$ cat src/rtl/game_ctrl.sv
// Game controller for a breakout-style game: synchronises vsync and the
// start button, generates the per-frame tick, and sequences the game through
// IDLE / SERVE / PLAY / OVER / WON while keeping lives and a saturating score.
module game_ctrl #(
    parameter int LIVES        = 3,
    parameter int SERVE_FRAMES = 60
) (
    input  logic       clk,
    input  logic       rst,
    input  logic       vsync,
    input  logic       start_n,
    input  logic       ball_lost,
    input  logic [9:0] collide_block,
    input  logic [9:0] alive,
    output logic [2:0] state,
    output logic       frame_tick,
    output logic       paddle_en,
    output logic       ball_en,
    output logic       ball_hold,
    output logic       blocks_reset,
    output logic [1:0] lives,
    output logic [7:0] score
);

    typedef enum logic [2:0] {
        S_IDLE  = 3'd0,
        S_SERVE = 3'd1,
        S_PLAY  = 3'd2,
        S_OVER  = 3'd3,
        S_WON   = 3'd4
    } state_t;

    localparam logic [1:0] LP_LIVES = 2'(LIVES);
    localparam logic [7:0] LP_SERVE = 8'(SERVE_FRAMES);

    // Synchroniser chains: two metastability flops plus one edge-history flop.
    logic r_vs_s1, r_vs_s2, r_vs_d;
    logic r_st_s1, r_st_s2, r_st_d;
    logic r_frame_tick;
    logic w_vs_fall;
    logic w_start_pulse;

    state_t     r_state, w_state_nxt;
    logic [7:0] r_cnt, w_cnt_nxt;
    logic [1:0] r_lives, w_lives_nxt;
    logic [7:0] r_score, w_score_nxt;
    logic       r_blocks_reset, w_blocks_reset_nxt;
    logic       r_paddle_en, r_ball_en, r_ball_hold;
    logic       w_paddle_en_nxt, w_ball_en_nxt, w_ball_hold_nxt;
    logic [3:0] w_hits;
    logic [8:0] w_score_sum;

    // Both edge detectors fire on a 1->0 transition, so a held button or a
    // long vsync low produces a single event.
    assign w_vs_fall     = r_vs_d & ~r_vs_s2;
    assign w_start_pulse = r_st_d & ~r_st_s2;

    // Synchronise vsync and start_n; idle level is 1 so reset cannot fake an edge.
    always_ff @(posedge clk) begin
        // NOTE: sequential state uses non-blocking assignments so every flop
        // samples the pre-edge value of its neighbours, which is what makes
        // the chain a chain.
        if (rst) begin
            r_vs_s1      <= 1'b1;
            r_vs_s2      <= 1'b1;
            r_vs_d       <= 1'b1;
            r_st_s1      <= 1'b1;
            r_st_s2      <= 1'b1;
            r_st_d       <= 1'b1;
            r_frame_tick <= 1'b0;
        end else begin
            r_vs_s1      <= vsync;
            r_vs_s2      <= r_vs_s1;
            r_vs_d       <= r_vs_s2;
            r_st_s1      <= start_n;
            r_st_s2      <= r_st_s1;
            r_st_d       <= r_st_s2;
            r_frame_tick <= w_vs_fall;
        end
    end

    // Count simultaneous block hits and add them to the score with saturation.
    always_comb begin
        w_hits = 4'd0;
        for (int i = 0; i < 10; i++) begin
            w_hits = w_hits + {3'b000, collide_block[i]};
        end
        w_score_sum = {1'b0, r_score} + {5'b00000, w_hits};
    end

    // Next-state, lives, score and counter logic.
    always_comb begin
        // NOTE: every combinational output gets a default before the case so
        // that no path leaves it unassigned and a latch is never inferred.
        w_state_nxt        = r_state;
        w_cnt_nxt          = r_cnt;
        w_lives_nxt        = r_lives;
        w_score_nxt        = r_score;
        w_blocks_reset_nxt = 1'b0;
        case (r_state)
            S_IDLE: begin
                if (w_start_pulse) begin
                    w_state_nxt = S_SERVE;
                    w_cnt_nxt   = 8'd0;
                end
            end
            S_SERVE: begin
                if (r_frame_tick) begin
                    w_cnt_nxt = r_cnt + 8'd1;
                    if (r_cnt + 8'd1 == LP_SERVE) begin
                        w_state_nxt = S_PLAY;
                    end
                end
            end
            S_PLAY: begin
                w_score_nxt = w_score_sum[8] ? 8'hFF : w_score_sum[7:0];
                // Clearing the last block wins even if the ball is lost
                // in the same cycle.
                if (alive == 10'd0) begin
                    w_state_nxt = S_WON;
                end else if (ball_lost) begin
                    if (r_lives > 2'd1) begin
                        w_lives_nxt = r_lives - 2'd1;
                        w_state_nxt = S_SERVE;
                        w_cnt_nxt   = 8'd0;
                    end else begin
                        w_lives_nxt = 2'd0;
                        w_state_nxt = S_OVER;
                    end
                end
            end
            S_OVER, S_WON: begin
                if (w_start_pulse) begin
                    w_state_nxt        = S_IDLE;
                    w_blocks_reset_nxt = 1'b1;
                    w_lives_nxt        = LP_LIVES;
                    w_score_nxt        = 8'd0;
                    w_cnt_nxt          = 8'd0;
                end
            end
            default: begin
                w_state_nxt = S_IDLE;
            end
        endcase
    end

    // Decode the enables from the next state so the registered outputs line
    // up with the registered state.
    always_comb begin
        w_paddle_en_nxt = 1'b0;
        w_ball_en_nxt   = 1'b0;
        w_ball_hold_nxt = 1'b1;
        case (w_state_nxt)
            S_SERVE: w_paddle_en_nxt = 1'b1;
            S_PLAY: begin
                w_paddle_en_nxt = 1'b1;
                w_ball_en_nxt   = 1'b1;
                w_ball_hold_nxt = 1'b0;
            end
            default: ;
        endcase
    end

    // State register and registered game outputs.
    always_ff @(posedge clk) begin
        if (rst) begin
            r_state        <= S_IDLE;
            r_cnt          <= 8'd0;
            r_lives        <= LP_LIVES;
            r_score        <= 8'd0;
            r_blocks_reset <= 1'b0;
            r_paddle_en    <= 1'b0;
            r_ball_en      <= 1'b0;
            r_ball_hold    <= 1'b1;
        end else begin
            r_state        <= w_state_nxt;
            r_cnt          <= w_cnt_nxt;
            r_lives        <= w_lives_nxt;
            r_score        <= w_score_nxt;
            r_blocks_reset <= w_blocks_reset_nxt;
            r_paddle_en    <= w_paddle_en_nxt;
            r_ball_en      <= w_ball_en_nxt;
            r_ball_hold    <= w_ball_hold_nxt;
        end
    end

    assign state        = r_state;
    assign frame_tick   = r_frame_tick;
    assign paddle_en    = r_paddle_en;
    assign ball_en      = r_ball_en;
    assign ball_hold    = r_ball_hold;
    assign blocks_reset = r_blocks_reset;
    assign lives        = r_lives;
    assign score        = r_score;

endmodule

$ cat config.mk
export PLATFORM = ihp-sg13g2
export DESIGN_NAME = game_ctrl
export DESIGN_NICKNAME = d
export VERILOG_FILES = /design/src/rtl/game_ctrl.sv
export SDC_FILE = /design/constraint.sdc
export NUM_CORES = 1
export LEC_CHECK = 0
export ABC_AREA = 1
export BUFFER_PORTS_ARGS = -buffer_cell sg13g2_buf_2
export CELL_PAD_IN_SITES_DETAIL_PLACEMENT = 1
export CELL_PAD_IN_SITES_GLOBAL_PLACEMENT = 1
export CORE_AREA = 20 20 112 115
export DETAILED_ROUTE_END_ITERATION = 10
export DIE_AREA = 0 0 132 135
export PLACE_DENSITY_LB_ADDON = 0.1
export SETUP_SLACK_MARGIN = 0.5
export SLEW_MARGIN = 0
export SYNTH_ARGS = -nofsm -noshare
export SYNTH_HDL_FRONTEND = slang
export SYNTH_SLANG_ARGS = --single-unit
$ cat constraint.sdc
create_clock -name clk -period 2.6 [get_ports clk]
set_input_delay 0.52 -clock clk [delete_from_list [all_inputs] [get_ports clk]]
set_output_delay 0.52 -clock clk [all_outputs]
set_load 0.03 [all_outputs]
-- Word-level counts from Yosys, hierarchy flattened
Cells that the tools add are included.
- input port bits: 25
- logic and storage cells: 82
- register bits: 32
- reductions and logical operators: 11
- mux-type cells: 25
- bitwise gates (word level): 5
- add/sub/neg operators: 12
- equal/unequal tests: 13
- order comparisons: 1
- operators with widths (operator ; number):
    $mux 8 ; 6
    $add 4x1->4 ; 6
    $pmux 8 s3 ; 1
    $mux 3 ; 6
    $pmux 8 s2 ; 1
    $pmux 3 s4 ; 1
    $logic_not 10->1 ; 1
    $mux 2 ; 5
    $ne 2x2->1 const B ; 5
    $add 8x4->9 ; 1
    $eq 3x2->1 const B ; 3
    $add 8x1->8 const B ; 1
    $eq 8x6->1 const B ; 1
    $eq 3x1->1 const B ; 2
    $reduce_and 6->1 ; 1
    $reduce_or 2->1 ; 3
    $add 3x1->4 ; 1
    $mux 1 ; 4
    $pmux 2 s2 ; 1
    $reduce_and 4->1 ; 1
    $add 2x1->3 ; 1
    $eq 3x3->1 const B ; 1
    $logic_not 3->1 ; 1
    $not 1->1 ; 3
    9 further kinds ; 10

-- Depth between registers and ports, before layout
Gate-level depths: netlist (run 1).
- word-level depth: 12
- mapped depth: 22
- mapped depth without buffers: 22

-- Least setup slack after synthesis (run 1)
No wires, ideal clock.
- path type: input port to flip-flop
- start point: input collide_block[1]
- end point: register r_score[0], in the netlist score[0]
- required time: 2.473 ns
- setup time: 0.127 ns
- data arrival time: 2.065 ns
- path slack: 0.409 ns
- buffers on the path: 0
- stages on the path: 18
- cell sequence: inv_2 nand2_2 nand3_1 nand2_1 xor2_1 nand2b_2 nand2_2 xnor2_1 xnor2_1 o21ai_1 nand2_1 nand2_2 nand2_2 a21oi_2 nand4_1 nand2_1 nand2_1 a21oi_2
- word-level cells in the longest chain between the ends: 12
- RTL lines (what ; line ; text):
    start, declared ; 13 ; input logic [9:0] collide_block,
    $add 1x1->2 ; 86 ; w_hits = w_hits + {3'b000, collide_block[i]};
    $add 2x1->3 ; 86 ;
    $add 3x1->4 ; 86 ;
    $add 4x1->4 (6 in a row) ; 86 ;
    $add 8x4->9 ; 88 ; w_score_sum = {1'b0, r_score} + {5'b00000, w_hits};
    $mux 8 ; 116 ; w_score_nxt = w_score_sum[8] ? 8'hFF : w_score_sum[7:0];
    $pmux 8 s2 ; 100 ; case (r_state)
    end signal, assigned ; 179 ; r_score <= w_score_nxt;
    end, declared ; 46 ; logic [7:0] r_score, w_score_nxt;
Every way passes these cells.
A chain may end at the register's enable or synchronous reset.

-- Worst setup path after layout (run 1)
- start point: input collide_block[1]
- end point: register r_score[6], in the netlist score[6]
The elaborated chain is that of the path after synthesis.

==> impl_metrics.csv, run 1 <==
group,metric,value,unit
timing,fin_crit,2.252,ns
layout,layout-drive-gt1-share,27.87,%
setup_path,cp-end-kind,"flop",
global_route,first_global_vias,1786,
timing,fin_ws,0.3480,ns
setup_path,required,2.68,ns
yosys,syn-mean-instance-area,13.92,um^2
global_route,overflow,0,
detailed_routing,routed_via_density,4.920,
yosys,netlist_top_cells_count,"52 x nand2_1, 32 x dfrbpq_1, 32 x inv_1",
timing,worstMarginPinSlew,0.3530,ns
timing,tns,0,ns
global_route,antenna_found_initial,0,
run,cap_violations,0,
layout,final_util,53.97,%
timing,relSlewSlack,85.92,%
setup_path,startpoint_type,"input port",
die,rows,24,
pwr,irDropWorstVdd,3380,uV
placed_design,pre_cts_ws,0.06513,ns
detailed_routing,wl_per_cell,20.28,um
setup_path,critPathMostFrequentCell,"nand2_2",
timing,finalCritPeriodShare,86.61,%
detailed_routing,drtIter0Drc,34,
detailed_routing,ant_nets,0,
clocking,cts_tree,"done",
setup_path,critPathSlowestCell,"nand3_1",
layout,layout.nets,375,
setup_path,arrival,2.34,ns
die,pin_count,43,
clocking,root_buffer,"buf_4",
yosys,yosysUniqueCellTypes,26,
timing,rsz0062_at_grt,"yes",
die,core,8317,um^2
pwr,p_per_area,231.1,nW/um^2
detailed_routing,drc,0,
placed_design,place_congestion,0.4766,
yosys,ys.flop_type,"dfrbpq_1",
timing,slew_viol_final,0,
detailed_routing,wl,7.058,mm
setup_path,crit_type,"in -> reg",
timing,fmax,444.1,MHz
yosys,yosys_warnings,1,
setup_path,cpPeakStageDelay,0.17,ns
clocking,cts_sinks,32,
yosys,synth.most_common_cell,"nand2_1",
die,initial_utilization,41.49,%
status,status,"complete, no violations",
die,dieArea,17820,um^2
clocking,htree_levels,3,
die,die_y,135,um
clocking,clk_latency,0.22,ns
setup_path,cp_max_fo,4,
global_route,grt_max_degree,9,
pwr,p_leak,221.1,nW
global_route,track_usage,5.504,%
yosys,syn_area,3451,um^2
detailed_routing,vias,1712,
timing,setup_viol,0,
clocking,clk_pin_slew,0.04,ns
clocking,clockBufferDepth,2,
global_route,grt_pass1_wl,10.94,mm
clocking,hold_buffers,0,
clocking,numCtsBuffers,9,
timing,drv_fanout,0,
yosys,synth-seq-cells,32,
layout,diodes,0,
setup_path,worstPathCellList,"buf_16 -> nand2_2 -> nand3_1 -> nand3_1 -> buf_2 -> nand2_2 -> nand2_2 -> nand3_1 -> nand3_1 -> nand2_2 -> nor2_2 -> a21oi_2 -> o21ai_1 -> nand2_1 -> nand2_2 -> nand2_2 -> a21oi_2 -> buf_1 -> buf_1 -> nand2_1 -> a21oi_2 -> o21ai_1 -> a21oi_1",
detailed_routing,dr.pass1.iters,4,
yosys,synth_top_area_share,45.43,%
placed_design,dp_hpwl,5.476,mm
die,well_tap_count,0,
yosys,synth_cells,248,
yosys,synth.yosys.seq_area_share,45.43,%
timing,fin_skew,0.006824,ns
placed_design,io_buffers,42,
yosys,synth_top_area_cell,"dfrbpq_1",
min_path,hold_path_class,"reg -> reg",
timing,hold_violations,0,
die,die_w,132,um
yosys,synthTopCellsByArea,"dfrbpq_1 45%, nand2_1 11%, inv_1 5.0%, xnor2_1 5.0%, nor2_1 4.2%",
layout,syn_to_final_growth,30.07,%
## worst max-delay path: cells and delay by family
family,cells,cell delay [ns]
and+or+nand+nor,13,1.05
AOI/OAI and AO/OA,6,0.47
buffers and inverters,4,0.31
## kinds of logic (layout without fill, tap and decap cells)
kind of cell / Yosys count / after routing / share of synthesized area (%)
simple gates: 134 / 134 / 32.76
other cells: 1 / 32 / 0.2103
xor+xnor: 15 / 15 / 6.309
compound gates: 29 / 29 / 9.200
buf+inv: 37 / 106 / 6.099
flops: 32 / 32 / 45.43
## power breakdown
group	switching, mW	internal [mW]
combinational	0.0763	0.0627
sequential	0.00154	0.656
clock	0.115	0.126
total	0.193	0.845
## placed cells by master, fill, tap and decap left out, types with 2 or more instances in the layout
| cell type | instances |
|---|---|
| nor3_1 | 7 |
| nor2b_1 | 9 |
| nor2_1 | 20 |
| nand2_1 | 35 |
| dfrbpq_1 | 32 |
| tiehi | 32 |
| nor4_1 | 4 |
| xnor2_1 | 12 |
| nand2_2 | 26 |
| buf_4 | 10 |
| a21oi_1 | 10 |
| inv_1 | 32 |
| or2_1 | 2 |
| nand3_1 | 14 |
| buf_1 | 17 |
| nand4_1 | 4 |
| o21ai_1 | 6 |
| buf_16 | 2 |
| buf_2 | 42 |
| a21oi_2 | 11 |
| xor2_1 | 3 |
| nand2b_1 | 9 |
## worst paths after layout
path | from | to | slack, ns | depth (start not counted)
min | r_vs_d | frame_tick | 0.27 | 1
max | collide_block[1] | score[6] | 0.35 | 23
max reg2reg | score[0] | score[6] | 0.61 | 21
min reg2reg | r_vs_d | frame_tick | 0.27 | 1
## metal layers
metal	vias up	share of wire (%)	wire, um	global-route usage [%]
Metal3	16	36	2552	7.295
Metal5	-	0	0	0
Metal1	986	-	-	-
Metal2	710	63	4430	16.00
Metal4	0	1.1	76	0
## per-stage QoR
step / hold slack [ns] / instance area [um^2] / cells / power, mW
global route: 0.2912 / 4489 / 348 / 1.080
global placement: 0.2550 / 4064 / 322 / 0.7718
floorplan: 0.2450 / 3676 / 279 / 0.7439
CTS: 0.2757 / 4347 / 340 / 1.033
finish: 0.2748 / 4489 / 348 / 1.037
detailed placement: 0.2629 / 4064 / 322 / 0.7745
## cell type report
| class | instances | area [um^2] |
|---|---|---|
| fill | 620 | 3828 |
| multi-input combinational | 178 | 1738 |
| sequential | 32 | 1568 |
| timing repair buffer | 62 | 609.6 |
| tie | 32 | 232.2 |
| inverter | 35 | 210.5 |
| clock buffer | 9 | 130.6 |
## sequential cells by signal (all words and copies together) (netlist names), 2 cells and up
register,count
lives,2
score,8
state,3
r_cnt,8
## timing repair
action,4_1_cts,5_1_grt
setup endpoints to repair,7,8
gates resized for setup,16,12
setup buffers,9,8
pin swaps,15,18
Note: power is estimated with default switching activity, not from simulation.
==> run 2, diff against run 1 <==
--- a/config.mk
+++ b/config.mk
@@ -5,13 +5,12 @@
 export SDC_FILE = /design/constraint.sdc
 export NUM_CORES = 1
 export LEC_CHECK = 0
-export ABC_AREA = 1
 export BUFFER_PORTS_ARGS = -buffer_cell sg13g2_buf_2
 export CELL_PAD_IN_SITES_DETAIL_PLACEMENT = 1
 export CELL_PAD_IN_SITES_GLOBAL_PLACEMENT = 1
-export CORE_AREA = 20 20 112 115
+export CORE_AREA = 20 20 119 122
 export DETAILED_ROUTE_END_ITERATION = 10
-export DIE_AREA = 0 0 132 135
+export DIE_AREA = 0 0 139 142
 export PLACE_DENSITY_LB_ADDON = 0.1
 export SETUP_SLACK_MARGIN = 0.5
 export SLEW_MARGIN = 0
==> run 2 against run 1 <==
Compared with the run above: first-iteration DRC count rose to 3.6 times the previous value; hold slack got worse by 0.013 ns; global-route usage rose by 1.1 points; clock power barely moved; combinational power rose by 47%; maximum frequency rose by 4.7%; critical endpoint is now score[2].
==> impl_metrics.csv, run 2 <==
group,metric,value,unit
die,die_y,142,um
yosys,synth_top_area_cell,"dfrbpq_1",
setup_path,cp_max_fo,7,
yosys,yosys_warnings,1,
global_route,grt_pass1_wl,14.75,mm
yosys,synth.yosys.seq_area_share,37.12,%
yosys,ys.flop_type,"dfrbpq_1",
timing,relSlewSlack,86.90,%
yosys,syn_area,4224,um^2
placed_design,dp_hpwl,7.212,mm
die,dieArea,19740,um^2
timing,tns,0,ns
layout,mostFrequentLayoutCell,"buf_2",
run,cap_violations,0,
pwr,p_per_area,212.1,nW/um^2
timing,fmax,465.0,MHz
clocking,htree_levels,3,
die,rows,26,
layout,register_area,1568,um^2
detailed_routing,wl_metal2,5.098,mm
die,die_w,139,um
detailed_routing,vias,2364,
timing,setup_viol,0,
timing,rsz0062_at_grt,"yes",
timing,hold_violations,0,
detailed_routing,wl_metal4,128,um
yosys,synth-seq-cells,32,
timing,fin_crit,2.150,ns
detailed_routing,metal3WireLength,3.977,mm
timing,slew_viol_final,0,
setup_path,crit_type,"in -> reg",
detailed_routing,routed_via_density,5.752,
yosys,synthTopCellsByArea,"dfrbpq_1 37%, nor2_1 6.7%, a21oi_1 6.2%, o21ai_1 6.0%, nand2_1 4.3%",
clocking,clockBufferDepth,2,
die,core,9671,um^2
setup_path,startpoint_type,"input port",
yosys,synth_cells,310,
layout,fillers,728,
global_route,overflow,0,
global_route,grt_max_degree,9,
yosys,synth.most_common_cell,"nor2_1",
layout,multi_input_area,2520,um^2
placed_design,io_buffers,42,
layout,final_cell_mix,"42 x buf_2, 38 x nor2_1, 32 x dfrbpq_1, 32 x tiehi",
clocking,hold_buffers,0,
placed_design,place_congestion,0.5320,
yosys,yosysUniqueCellTypes,35,
clocking,cts_sinks,32,
status,status,"complete, no violations",
setup_path,cp-end-kind,"flop",
clocking,clk_latency,0.22,ns
die,pin_count,43,
clocking,cts_tree,"done",
pwr,p_leak,257.9,nW
setup_path,required,2.70,ns
global_route,first_global_vias,2415,
min_path,hold_path_class,"reg -> reg",
setup_path,arrival,2.25,ns
global_route,track_usage,6.575,%
timing,finalCritPeriodShare,82.70,%
detailed_routing,dr.pass1.iters,4,
timing,fin_skew,0.002365,ns
die,well_tap_count,0,
pwr,irDropWorstVdd,1571,uV
detailed_routing,wl,9.204,mm
timing,drv_fanout,0,
layout,layout-drive-gt1-share,17.03,%
detailed_routing,ant_nets,0,
clocking,numCtsBuffers,9,
clocking,clk_pin_slew,0.04,ns
die,initial_utilization,43.68,%
layout,syn_to_final_growth,22.77,%
layout,diodes,0,
global_route,antenna_found_initial,0,
yosys,netlist_top_cells_count,"39 x nor2_1, 32 x dfrbpq_1, 29 x a21oi_1",
detailed_routing,wl_per_cell,22.39,um
timing,worstMarginPinSlew,0.3285,ns
yosys,synth_top_area_share,37.12,%
clocking,root_buffer,"buf_4",
timing,hold_slack,0.2614,ns
layout,final_util,53.62,%
detailed_routing,drc,0,
detailed_routing,drtIter0Drc,122,
yosys,syn-mean-instance-area,13.63,um^2
layout,layout.nets,438,
run 2: changes by cell type in the layout (fill, tap and decap cells not counted), sizes merged, moves of 9 or more:
cell	delta
nand2	-35
o21ai	+22
inv	-20
nor2	+20
and2	+14
buf	+10
a21oi	+9
run 2: timing repair:
| item | 4_1_cts | 5_1_grt |
|---|---|---|
| pin swaps | 6 | 14 |
| setup endpoints to repair | 8 | 8 |
| setup buffers | 9 | 8 |
| gates resized for setup | 2 | 5 |
run 2: metal layers:
| layer | part of all wire (%) | vias to the layer above | GRT usage, % |
|---|---|---|---|
| Metal2 | 55 | 1047 | 17.36 |
| Metal1 | - | 1290 | - |
| Metal4 | 1.4 | 0 | 0 |
| Metal5 | 0 | - | 0 |
| Metal3 | 43 | 27 | 9.957 |
run 2: cell families after synthesis:
kind of cell    synth area share [%]
xor+xnor                       4.468
simple gates                   33.46
other cells                   0.1718
flops                          37.12
mux                            2.191
buf+inv                        3.909
compound gates                 18.68
run 2: metrics by stage:
| stage | power (mW) | cells | area, um^2 | setup WS, ns |
|---|---|---|---|---|
| after global placement | 0.8339 | 385 | 4855 | 0.1702 |
| after detailed placement | 0.8404 | 385 | 4855 | 0.1090 |
| after floorplan | 0.7909 | 341 | 4463 | 0.4501 |
| final | 1.100 | 411 | 5186 | 0.4497 |
| after global routing | 1.151 | 411 | 5186 | 0.3063 |
| after CTS | 1.097 | 403 | 5066 | 0.4939 |
run 2: critical path, stage by stage:
cell	delay, ns
buf_8	0.06
xnor2_1	0.09
xnor2_1	0.23
buf_1	0.14
xnor2_1	0.10
buf_2	0.12
nor2_2	0.08
nor2_2	0.08
a22oi_1	0.10
nor4_2	0.20
buf_2	0.15
mux2_1	0.18
nor4_2	0.12
o21ai_1	0.07
run 2: final cells by class:
cell class	count	area share, %
inverters	15	1.575
multi-input cells	251	48.60
clock buffers	9	2.519
flip-flops and latches	32	30.23
tie cells	32	4.479
repair buffers	72	12.60
run 2: final timing paths:
check | cells past startpoint | start | end | slack [ns]
worst min-delay path | 2 | r_vs_d | frame_tick | 0.26
worst min register to register | 2 | r_vs_d | frame_tick | 0.26
worst max-delay path | 14 | collide_block[1] | score[2] | 0.45
worst max register to register | 11 | score[0] | score[2] | 0.77
run 2: where the power goes:
| group | internal (mW) | switching [mW] |
|---|---|---|
| logic | 0.0896 | 0.115 |
| registers | 0.655 | 0.00202 |
| clock network | 0.126 | 0.111 |
| total | 0.871 | 0.229 |
==> run 3, diff against run 2 <==
==> constraint.sdc (replaced) <==
create_clock -name clk -period 2.1 [get_ports clk]
set_input_delay 0.42 -clock clk [delete_from_list [all_inputs] [get_ports clk]]
set_output_delay 0.42 -clock clk [all_outputs]
set_load 0.03 [all_outputs]
==> run 3 against run 2 <==
Compared with the run above: total power increased by 26%; via count is 5.1% higher; first-iteration DRC count is 7.4% higher; global-route usage is 0.18 points higher; combinational power up 38%; hold slack worse by 0.0015 ns; critical path type unchanged; largest cell class unchanged.
==> impl_metrics.csv, run 3 (synthesized netlist as in run 2, its figures left out) <==
group,metric,value,unit
layout,fillers,710,
run,cap_violations,0,
timing,fmax,494.4,MHz
detailed_routing,ant_nets,0,
detailed_routing,vias,2485,
setup_path,critPathSlowestCell,"a221oi_1",
timing,fin_skew,0.002822,ns
die,pin_count,43,
die,rows,26,
global_route,overflow,0,
global_route,grt_pass1_wl,15.48,mm
global_route,grt_max_degree,9,
timing,drv_fanout,0,
die,well_tap_count,0,
setup_path,worstPathCellList,"buf_16 -> xnor2_1 -> xnor2_1 -> buf_8 -> buf_1 -> a22oi_1 -> nand2b_2 -> nand3_1 -> a221oi_1 -> or4_1 -> a21oi_2 -> buf_1 -> o21ai_1 -> mux2_1",
clocking,htree_levels,3,
setup_path,rr_worst_depth,10,
setup_path,worst-path-buf-inv,4,
min_path,hold_depth,2,
timing,setup_viol,0,
pwr,p_per_area,255.1,nW/um^2
min_path,hold_path_class,"reg -> reg",
detailed_routing,wl_per_cell,21.85,um
global_route,track_usage,6.750,%
timing,fin_ws,0.07733,ns
layout,diodes,0,
detailed_routing,drtIter0Drc,131,
clocking,root_buffer,"buf_4",
detailed_routing,wl_metal4,71,um
layout,final_cell_area,5449,um^2
pwr,power.total,1.390,mW
timing,relSlewSlack,88.90,%
timing,slew_viol_final,0,
die,core,9671,um^2
clocking,clk_pin_slew,0.04,ns
layout,layout.nets,466,
timing,fin_crit,2.023,ns
pwr,irDropWorstVdd,2817,uV
timing,rsz0062_at_grt,"yes",
detailed_routing,routed_via_density,5.661,
clocking,cts_sinks,32,
placed_design,dp_hpwl,7.597,mm
placed_design,place_congestion,0.5330,
setup_path,arrival,2.12,ns
layout,syn_to_final_growth,28.99,%
setup_path,cp_num_cells,14,
setup_path,startpoint_type,"input port",
timing,hold_slack,0.2599,ns
clocking,hold_buffers,0,
timing,finalCritPeriodShare,96.32,%
placed_design,io_buffers,42,
setup_path,required,2.20,ns
status,status,"complete, no violations",
setup_path,crit_type,"in -> reg",
layout,mostFrequentLayoutCell,"buf_1",
setup_path,crit_family,"compound AO/OA/AOI/OAI gates",
global_route,first_global_vias,2580,
clocking,numCtsBuffers,9,
placed_design,place_area,5098,um^2
die,initial_utilization,43.68,%
timing,hold_violations,0,
layout,final_cell_mix,"49 x buf_1, 47 x buf_2, 37 x nor2_1, 32 x dfrbpq_1, 32 x tiehi",
placed_design,pre_cts_ws,-0.1749,ns
detailed_routing,wl,9.593,mm
detailed_routing,wl_metal2,5.546,mm
detailed_routing,dr.pass1.iters,4,
clocking,clockBufferDepth,2,
die,die_w,139,um
clocking,cts_tree,"done",
setup_path,r2r_slack,0.31,ns
timing,worstMarginPinSlew,0.2784,ns
clocking,clk_latency,0.22,ns
setup_path,cp_max_fo,6,
setup_path,cpPeakStageDelay,0.24,ns
pwr,p_leak,243.5,nW
global_route,antenna_found_initial,0,
die,dieArea,19740,um^2
setup_path,cp-end-kind,"flop",
detailed_routing,metal3WireLength,3.971,mm
detailed_routing,drc,0,
layout,layout-drive-gt1-share,17.77,%
die,die_y,142,um
[run 3: worst register-to-register path, stage delays in order (launching register included)]
cell,delay [ns]
dfrbpq_1,0.21
buf_1,0.19
a21oi_2,0.11
or3_1,0.17
o21ai_1,0.14
a22oi_1,0.14
nor4_2,0.20
buf_2,0.15
mux2_1,0.18
nor4_2,0.13
o21ai_1,0.07
[run 3: metrics by stage]
step,util [%],std cells,setup TNS [ns]
3_5_place_dp,52.72,417,-1.259
5_1_grt,56.34,439,-0.2283
3_3_place_gp,52.72,417,-0.7755
4_1_cts,55.25,432,0
2_1_floorplan,-,341,0
6_report,56.34,439,0
[run 3: worst paths after layout]
path	start	endpoint
max	collide_block[1]	score[5]
min	r_vs_d	frame_tick
max reg2reg	score[0]	score[2]
min reg2reg	r_vs_d	frame_tick
[run 3: timing repair]
action / in CTS / in global routing
setup buffers: 6 / 7
cloned: 0 / 0
endpoints found under the setup margin: 8 / 15
pin swaps: 9 / 13
resized for setup: 6 / 3
[run 3: area by class of cell]
class                   instances  area (um^2)  area share [%]
inverters                      15        81.65           1.499
flip-flops and latches         32         1568           28.77
repair buffers                100        910.8           16.72
clock buffers                   9        130.6           2.398
multi-input cells             251         2526           46.35
tie cells                      32        232.2           4.262
[run 3: report_power, final]
part           total, mW  internal (mW)  switching [mW]
sequential         0.814          0.811         0.00240
clock              0.294          0.156           0.137
combinational      0.283          0.133           0.150
total               1.39           1.10           0.289
[run 3: per-layer routing]
| layer | track usage (%) | vias up | part of all wire (%) |
|---|---|---|---|
| Metal1 | - | 1340 | - |
| Metal3 | 9.922 | 24 | 41 |
| Metal2 | 18.24 | 1119 | 58 |
| Metal5 | 0 | - | 0.031 |
| Metal4 | 0 | 2 | 0.74 |
